==> src/rtl/svlog_alu_amba.sv <==
// AXI4-Lite slave ALU: add/sub/and/or/xor plus an iterative shift-add multiplier.
// Software loads OPA/OPB, writes CTRL to start, polls STATUS and reads RESULT/RESULT_HI.
module svlog_alu_amba #(
   parameter int C_S_AXI_DATA_WIDTH = 32,
   parameter int C_S_AXI_ADDR_WIDTH = 5,
   parameter int OPERAND_WIDTH      = 32,
   parameter int NUM_LEDS           = 4,
   parameter bit MUL_EN             = 1'b1
) (
   input  logic                            s00_axi_aclk,
   input  logic                            s00_axi_areset,
   input  logic [C_S_AXI_ADDR_WIDTH-1:0]   s00_axi_awaddr,
   input  logic [2:0]                      s00_axi_awprot,
   input  logic                            s00_axi_awvalid,
   output logic                            s00_axi_awready,
   input  logic [C_S_AXI_DATA_WIDTH-1:0]   s00_axi_wdata,
   input  logic [C_S_AXI_DATA_WIDTH/8-1:0] s00_axi_wstrb,
   input  logic                            s00_axi_wvalid,
   output logic                            s00_axi_wready,
   output logic [1:0]                      s00_axi_bresp,
   output logic                            s00_axi_bvalid,
   input  logic                            s00_axi_bready,
   input  logic [C_S_AXI_ADDR_WIDTH-1:0]   s00_axi_araddr,
   input  logic [2:0]                      s00_axi_arprot,
   input  logic                            s00_axi_arvalid,
   output logic                            s00_axi_arready,
   output logic [C_S_AXI_DATA_WIDTH-1:0]   s00_axi_rdata,
   output logic [1:0]                      s00_axi_rresp,
   output logic                            s00_axi_rvalid,
   input  logic                            s00_axi_rready,
   output logic [NUM_LEDS-1:0]             o_leds
);
   localparam int W = OPERAND_WIDTH;
   localparam logic [2:0] OP_ADD = 3'b000, OP_SUB = 3'b001, OP_AND = 3'b010,
                          OP_OR  = 3'b011, OP_XOR = 3'b100, OP_MUL = 3'b101;

   typedef enum logic [1:0] {S_IDLE, S_EXEC, S_MUL} state_t;

   state_t           state_q, state_d;
   logic             aw_held_q, w_held_q, bvalid_q, rvalid_q;
   logic [2:0]       waddr_q;
   logic [31:0]      wdata_q, rdata_q, opa_q, opb_q, leds_q;
   logic [3:0]       wstrb_q;
   logic [2:0]       opcode_q, op_q;
   logic             err_q, done_q;
   logic [W-1:0]     a_q, b_q, result_q, result_hi_q;
   logic [2*W-1:0]   acc_q;
   logic [5:0]       cnt_q;

   logic             do_write, b_hs, ctrl_wr, start_req, start_ok, start_bad, busy, finish;
   logic [2:0]       op_new;
   logic [W:0]       sum_ext, diff_ext;
   logic [2*W-1:0]   mul_next;
   logic [W-1:0]     res_lo, res_hi;
   logic [31:0]      ctrl_rd, rd_val;
   logic             unused_ok;

   function automatic logic [31:0] apply_strb(input logic [31:0] old, input logic [31:0] data,
                                              input logic [3:0] strb);
      logic [31:0] r;
      for (int i = 0; i < 4; i++) r[8*i +: 8] = strb[i] ? data[8*i +: 8] : old[8*i +: 8];
      return r;
   endfunction

   function automatic logic legal_op(input logic [2:0] op);
      return (op <= OP_XOR) || ((op == OP_MUL) && MUL_EN);
   endfunction

   // Protection bits and the byte offset within a word carry no meaning here.
   assign unused_ok = ^{s00_axi_awprot, s00_axi_arprot, s00_axi_awaddr[1:0], s00_axi_araddr[1:0]};

   assign busy      = (state_q != S_IDLE);
   assign do_write  = aw_held_q && w_held_q && !bvalid_q;
   assign b_hs      = bvalid_q && s00_axi_bready;
   assign ctrl_wr   = do_write && (waddr_q == 3'd3);
   assign op_new    = wstrb_q[0] ? wdata_q[3:1] : opcode_q;
   assign start_req = ctrl_wr && wstrb_q[0] && wdata_q[0];
   assign start_ok  = start_req && !busy && legal_op(op_new);
   assign start_bad = start_req && !start_ok;
   assign finish    = (state_q == S_EXEC) || ((state_q == S_MUL) && (cnt_q == '0));

   assign s00_axi_awready = !aw_held_q && !s00_axi_areset;
   assign s00_axi_wready  = !w_held_q && !s00_axi_areset;
   assign s00_axi_arready = !rvalid_q && !s00_axi_areset;
   assign s00_axi_bvalid  = bvalid_q;
   assign s00_axi_rvalid  = rvalid_q;
   assign s00_axi_rdata   = rdata_q;
   assign s00_axi_bresp   = 2'b00;
   assign s00_axi_rresp   = 2'b00;
   assign o_leds          = leds_q[NUM_LEDS-1:0];

   // NOTE: sequential state uses <= so every register samples pre-edge values, race-free.
   always_ff @(posedge s00_axi_aclk) begin
      if (s00_axi_areset) begin
         aw_held_q <= 1'b0;  w_held_q <= 1'b0;  bvalid_q <= 1'b0;  rvalid_q <= 1'b0;
         waddr_q   <= '0;    wdata_q  <= '0;    wstrb_q  <= '0;    rdata_q  <= '0;
         opa_q     <= '0;    opb_q    <= '0;    leds_q   <= '0;    opcode_q <= '0;
         err_q     <= 1'b0;
      end else begin
         if (s00_axi_awvalid && s00_axi_awready) begin
            aw_held_q <= 1'b1;
            waddr_q   <= s00_axi_awaddr[4:2];
         end
         if (s00_axi_wvalid && s00_axi_wready) begin
            w_held_q <= 1'b1;
            wdata_q  <= s00_axi_wdata;
            wstrb_q  <= s00_axi_wstrb;
         end
         if (do_write) bvalid_q <= 1'b1;
         if (b_hs) begin
            bvalid_q  <= 1'b0;
            aw_held_q <= 1'b0;
            w_held_q  <= 1'b0;
         end
         if (do_write) begin
            case (waddr_q)
               3'd0:    opa_q  <= apply_strb(opa_q, wdata_q, wstrb_q);
               3'd1:    opb_q  <= apply_strb(opb_q, wdata_q, wstrb_q);
               3'd4:    leds_q <= apply_strb(leds_q, wdata_q, wstrb_q);
               default: ;
            endcase
         end
         if (ctrl_wr) opcode_q <= op_new;
         // A rejected start wins over a simultaneous write-1-to-clear.
         if (start_bad)                                   err_q <= 1'b1;
         else if (ctrl_wr && wstrb_q[3] && wdata_q[29])   err_q <= 1'b0;
         if (s00_axi_arvalid && s00_axi_arready) begin
            rvalid_q <= 1'b1;
            rdata_q  <= rd_val;
         end else if (rvalid_q && s00_axi_rready) begin
            rvalid_q <= 1'b0;
         end
      end
   end

   always_ff @(posedge s00_axi_aclk) begin
      if (s00_axi_areset) state_q <= S_IDLE;
      else                state_q <= state_d;
   end

   // NOTE: every always_comb output gets a default first so no path can infer a latch.
   always_comb begin
      state_d = state_q;
      case (state_q)
         S_IDLE:  if (start_ok) state_d = (op_new == OP_MUL) ? S_MUL : S_EXEC;
         S_EXEC:  state_d = S_IDLE;
         S_MUL:   if (cnt_q == '0) state_d = S_IDLE;
         default: state_d = S_IDLE;
      endcase
   end

   // MSB-first shift-add: acc doubles each step and adds A when the current B bit is set.
   always_comb begin
      sum_ext  = {1'b0, a_q} + {1'b0, b_q};
      diff_ext = {1'b0, a_q} - {1'b0, b_q};
      mul_next = {acc_q[2*W-2:0], 1'b0} + (b_q[W-1] ? {{W{1'b0}}, a_q} : '0);
      res_lo   = '0;
      res_hi   = '0;
      case (op_q)
         OP_ADD:  begin res_lo = sum_ext[W-1:0];  res_hi[0] = sum_ext[W];  end
         OP_SUB:  begin res_lo = diff_ext[W-1:0]; res_hi[0] = diff_ext[W]; end
         OP_AND:  res_lo = a_q & b_q;
         OP_OR:   res_lo = a_q | b_q;
         OP_XOR:  res_lo = a_q ^ b_q;
         OP_MUL:  {res_hi, res_lo} = mul_next;
         default: ;
      endcase
   end

   always_ff @(posedge s00_axi_aclk) begin
      if (s00_axi_areset) begin
         a_q <= '0;  b_q <= '0;  op_q <= '0;  acc_q <= '0;  cnt_q <= '0;
         result_q <= '0;  result_hi_q <= '0;  done_q <= 1'b0;
      end else if (start_ok) begin
         a_q    <= opa_q[W-1:0];
         b_q    <= opb_q[W-1:0];
         op_q   <= op_new;
         acc_q  <= '0;
         cnt_q  <= 6'(W - 1);
         done_q <= 1'b0;
      end else begin
         if (state_q == S_MUL) begin
            acc_q <= mul_next;
            b_q   <= b_q << 1;
            cnt_q <= cnt_q - 6'd1;
         end
         if (finish) begin
            result_q    <= res_lo;
            result_hi_q <= res_hi;
            done_q      <= 1'b1;
         end
      end
   end

   always_comb begin
      ctrl_rd      = '0;
      ctrl_rd[31]  = done_q;
      ctrl_rd[30]  = busy;
      ctrl_rd[29]  = err_q;
      ctrl_rd[3:1] = opcode_q;
      rd_val       = '0;
      case (s00_axi_araddr[4:2])
         3'd0:    rd_val = opa_q;
         3'd1:    rd_val = opb_q;
         3'd2:    rd_val[W-1:0] = result_q;
         3'd3:    rd_val = ctrl_rd;
         3'd4:    rd_val = leds_q;
         3'd5:    rd_val[W-1:0] = result_hi_q;
         default: ;
      endcase
   end

endmodule

==> config.mk <==
export PLATFORM = asap7
export DESIGN_NAME = svlog_alu_amba
export DESIGN_NICKNAME = d
export VERILOG_FILES = /design/src/rtl/svlog_alu_amba.sv
export SDC_FILE = /design/constraint.sdc
export NUM_CORES = 1
export LEC_CHECK = 0
export BUFFER_PORTS_ARGS = -buffer_cell BUFx2_ASAP7_75t_R
export CAP_MARGIN = 20
export CORE_UTILIZATION = 45
export CORNER = TC
export CTS_BUF_LIST = BUFx4_ASAP7_75t_R BUFx8_ASAP7_75t_R BUFx16f_ASAP7_75t_R
export DETAILED_ROUTE_END_ITERATION = 16
export GPL_TIMING_DRIVEN = 1
export SKIP_CTS_REPAIR_TIMING = 1
export SLEW_MARGIN = 20
export SYNTH_ARGS = -nofsm -noshare
export SYNTH_HDL_FRONTEND = slang
export SYNTH_SLANG_ARGS = --single-unit
==> constraint.sdc <==
# times in ps, capacitances in fF
create_clock -name s00_axi_aclk -period 690 [get_ports s00_axi_aclk]
set_input_delay 69 -clock s00_axi_aclk [delete_from_list [all_inputs] [get_ports s00_axi_aclk]]
set_output_delay 69 -clock s00_axi_aclk [all_outputs]
set_load 2 [all_outputs]
==> metrics.txt <==
# TYPE chip_impl_metric gauge
chip_impl_info{name="status",value="complete, no violations"} 1
chip_impl_metric{name="max_clock_freq",unit="MHz"} 1530
chip_impl_info{name="min_path_type",value="primary input to register"} 1
chip_impl_info{name="hp-start",value="s00_axi_awaddr[2]"} 1
chip_impl_metric{name="core_area",unit="µm²"} 868
chip_impl_info{name="synth_top_flop_cell",value="DFFHQNx1"} 1
chip_impl_metric{name="diodes",unit=""} 0
chip_impl_metric{name="crit_arrival",unit="ps"} 725
chip_impl_metric{name="clockBufferDepth",unit=""} 3
chip_impl_info{name="rr_startpoint",value="b_q[31]"} 1
chip_impl_info{name="critical_path.endpoint_type",value="register"} 1
chip_impl_info{name="yosys.cell_count.top_type",value="DFFHQNx1"} 1
chip_impl_metric{name="synth_sequential_area_ratio",unit="%"} 28.1
chip_impl_metric{name="share_of_flip_flops_with_an_asynchronous_set_or_reset_after_synthesis",unit="%"} 0
chip_impl_metric{name="postSynthRegisterBits",unit=""} 378
chip_impl_metric{name="drc",unit=""} 0
chip_impl_metric{name="die_area",unit="µm²"} 995
chip_impl_metric{name="clkSlewWorstSetupHoldPaths",unit="ps"} 19
chip_impl_info{name="cts_tree",value="built"} 1
chip_impl_metric{name="die-height",unit="µm"} 31.5
chip_impl_metric{name="timing.setup.tns",unit="ps"} 0
chip_impl_metric{name="seq_power_share",unit="%"} 53.8
chip_impl_info{name="timing.setup.critical_path_class",value="register to register"} 1
chip_impl_metric{name="final_antenna_net_count",unit=""} 0
chip_impl_metric{name="finalMaxSlewViolations",unit=""} 0
chip_impl_metric{name="worst-endpoint-required",unit="ps"} 763
chip_impl_metric{name="num_vias",unit=""} 30900
chip_impl_metric{name="synthesis.area_per_instance",unit="µm²"} 0.126
chip_impl_info{name="holdPathEnd",value="waddr_q[0]"} 1
chip_impl_info{name="grt-busiest-layer",value="M2"} 1
chip_impl_metric{name="final-hold-violation-count",unit=""} 0
chip_impl_metric{name="layout-drive-gt1-share",unit="%"} 42.9
chip_impl_metric{name="fraction_of_power_consumed_by_the_clock_network",unit="%"} 39.7
chip_impl_metric{name="fin_crit_sh",unit="%"} 94.6
chip_impl_metric{name="num_rows",unit=""} 109
chip_impl_metric{name="routed_wl",unit="mm"} 11.2
chip_impl_metric{name="timing.critical_path.fanout_max",unit=""} 123
chip_impl_metric{name="tritoncts_num_sinks",unit=""} 378
chip_impl_info{name="netlist_top_cells_count",value="DFFHQNx1 (378), BUFx2 (267), OA211x2 (230), NAND2x1 (224), INVx1 (211)"} 1
chip_impl_metric{name="maxCapViolCount",unit=""} 0
chip_impl_metric{name="multiInputGateArea",unit="µm²"} 252
chip_impl_metric{name="area_growth_syn_to_layout",unit="%"} 2.57
chip_impl_metric{name="power.leakage",unit="nW"} 424
chip_impl_metric{name="floorplan.die.width",unit="µm"} 31.5
chip_impl_metric{name="r2r_cells",unit=""} 10
chip_impl_info{name="cts_root_buf",value="BUFx8"} 1
chip_impl_metric{name="ff2ff_setup_slack",unit="ps"} 38
chip_impl_metric{name="vias_per_cell",unit=""} 9.34
chip_impl_metric{name="netlist_area",unit="µm²"} 393
chip_impl_metric{name="layout.core_utilization",unit="%"} 46.4
chip_impl_metric{name="cts_made_buffers",unit=""} 22
chip_impl_metric{name="worstMarginPinSlew",unit="ps"} 310
chip_impl_info{name="worstSetupStartpointType",value="register"} 1
chip_impl_metric{name="period_minus_slack",unit="ps"} 652
chip_impl_metric{name="floorplan.initialDensity",unit="%"} 45.2
chip_impl_metric{name="floorplan.io_pins",unit=""} 104
chip_impl_metric{name="final_area",unit="µm²"} 403
chip_impl_metric{name="yosys_warnings",unit=""} 1
chip_impl_metric{name="p_int",unit="mW"} 0.943
chip_impl_metric{name="gr_util_all_layers",unit="%"} 12.8
chip_impl_metric{name="timing.hold.ws",unit="ps"} 5.28
chip_impl_metric{name="switching_share",unit="%"} 24.4
chip_impl_metric{name="pwr-share-comb",unit="%"} 6.5
chip_impl_metric{name="use_m3",unit="%"} 25.5
chip_impl_info{name="critical_path.reg2reg.endpoint",value="result_hi_q[22]"} 1
chip_impl_metric{name="p_sw",unit="mW"} 0.304
chip_impl_metric{name="via_count_of_the_first_global_routing_pass",unit=""} 26100
chip_impl_metric{name="post_synth_inst_count",unit=""} 3112
chip_impl_metric{name="design.final.nets",unit=""} 3087
chip_impl_metric{name="clk-insertion-delay-late",unit="ps"} 101
chip_impl_metric{name="synth_top_area_share",unit="%"} 28.1
chip_impl_metric{name="maximum_vdd_ir_drop",unit="µV"} 1850
chip_impl_metric{name="power.density",unit="nW/µm²"} 3100
chip_impl_metric{name="layout.filler_cells",unit=""} 4306
chip_impl_metric{name="globalRoutem2Util",unit="%"} 32.2
chip_impl_metric{name="hold-path-cell-count",unit=""} 2
chip_impl_metric{name="detailed_place.area",unit="µm²"} 390
chip_impl_metric{name="gp_routability_congestion",unit=""} 0.617
chip_impl_info{name="rsz0062_at_grt",value="no"} 1
chip_impl_metric{name="cts_max_level",unit=""} 1
chip_impl_metric{name="placement.io_buffers",unit=""} 89
chip_impl_info{name="yosys.area.top_type",value="DFFHQNx1"} 1
chip_impl_metric{name="drt_iter0_drc",unit=""} 1039
chip_impl_metric{name="synth.distinct_cells",unit=""} 48
chip_impl_metric{name="clock_skew",unit="ps"} 15.6
chip_impl_metric{name="report.final.setup_viol",unit=""} 0
chip_impl_info{name="synth.area.top_cells",value="DFFHQNx1 (28%), OA211x2 (6.8%), XNOR2x2 (6.5%), OA21x2 (5.1%), NAND2x1 (5.0%)"} 1
chip_impl_metric{name="grt_start_max_net_pins",unit=""} 124
chip_impl_metric{name="dp.final_hpwl",unit="mm"} 8.32
chip_impl_metric{name="dr.pass1.iters",unit=""} 6
chip_impl_metric{name="regArea",unit="µm²"} 110
chip_impl_metric{name="timing.max_slew.rel_slack",unit="%"} 3.16
chip_impl_metric{name="wire_per_inst",unit="µm"} 3.38
chip_impl_metric{name="grt_overflow",unit=""} 0
chip_impl_metric{name="m4_grt_util",unit="%"} 2.78
chip_impl_metric{name="global_route_wire_length_before_repair",unit="mm"} 16.0
-- power by group through the flow --
stage	sequential, mW	clock [mW]	combinational (mW)
after CTS	0.673	0.495	0.0762
final	0.671	0.495	0.0812
after global placement	0.694	0	0.0755
after global routing	0.670	0.512	0.0846
after floorplan	0.693	0	0.0637
after detailed placement	0.695	0	0.0762
-- area by class of cell --
type / instances / area share [%]
flip-flops and latches: 378 / 27.4
repair buffers: 170 / 3.46
tie cells: 4 / 0.0434
clock inverters: 10 / 0.333
well taps: 273 / 1.98
inverters: 213 / 2.33
multi-input cells: 2236 / 62.5
clock buffers: 27 / 1.95
-- state kept, by name (all words and copies together), names as in the netlist, 2 cells and up --
register,cells
result_hi_q,32
leds_q,32
wdata_q,32
cnt_q,6
a_q,32
result_q,32
opa_q,32
acc_q,63
b_q,32
s00_axi_rdata,32
waddr_q,3
state_q,2
wstrb_q,4
op_q,3
opb_q,32
opcode_q,3
-- logic make-up after synthesis --
logic type      Yosys count  share of synthesized area (%)
compound gates         1032                           31.8
simple gates            927                           21.5
buf+inv                 497                           7.79
flops                   378                           28.1
xor+xnor                196                           8.02
fa+ha+maj                81                           2.76
other cells               1                         0.0111
-- layer usage --
metal / routed length (µm) / up-vias
M7: 0 / -
M6: 0 / 0
M5: 227 / 2
M4: 1190 / 184
M3: 5300 / 2264
M2: 4470 / 17400
M1: - / 11100
-- per-stage QoR --
| stage | std cells | total power, mW | worst slack (ps) |
|---|---|---|---|
| finish | 3311 | 1.25 | 37.6 |
| global route | 3311 | 1.27 | 55.0 |
| CTS | 3269 | 1.24 | 97.7 |
| detailed placement | 3232 | 0.771 | 107 |
| global placement | 3230 | 0.770 | 105 |
| floorplan | 3115 | 0.756 | 50.0 |
-- worst max-delay path, cell delays in order, from the launching register on --
cell,delay (ps)
DFFHQNx3,90
BUFx10,46
OR5x1,78
OA211x2,46
OR4x1,45
OR5x1,50
OA211x2,39
OA21x2,50
NOR3x1,32
XNOR2x2,41
OAI22x1,13
-- layout by cell type (no fill, tap or decap), types with 6 or more instances in the layout --
cell type,synthesis,layout
AND5x1,10,10
AOI21x1,45,45
NOR2x1,84,84
AND2x2,114,114
OR2x2,114,114
BUFx6f,4,6
AO22x1,18,18
OA21x2,198,198
INVx1,211,210
OA211x2,230,230
AOI211x1,14,14
OA31x2,6,6
AND3x1,81,81
OR3x1,160,160
AO31x2,6,6
OR4x1,76,76
OA22x2,98,98
OA222x2,33,33
OA33x2,12,12
NAND2x1,224,224
XOR2x2,34,34
AO21x1,137,137
AND4x1,18,18
NOR3x1,9,9
AOI22x1,7,7
AO32x1,26,26
XNOR2x2,158,158
BUFx3,11,32
AOI221x1,10,10
AO221x1,43,43
OAI21x1,111,111
BUFx16f,0,24
MAJx2,78,78
OR5x1,32,32
DFFHQNx1,378,377
OAI22x1,30,30
BUFx2,267,128
-- worst max path at each step --
stage,endpoint,slack (ps),cells past startpoint,startpoint
2_1_floorplan,result_hi_q[23],50,19,b_q[31]
3_3_place_gp,acc_q[62],105,10,b_q[31]
3_5_place_dp,result_hi_q[22],107,10,b_q[31]
4_1_cts,result_hi_q[22],98,10,b_q[31]
5_1_grt,result_hi_q[22],55,10,b_q[31]
6_report,result_hi_q[22],38,10,b_q[31]
(Power assumes the default switching activity.)
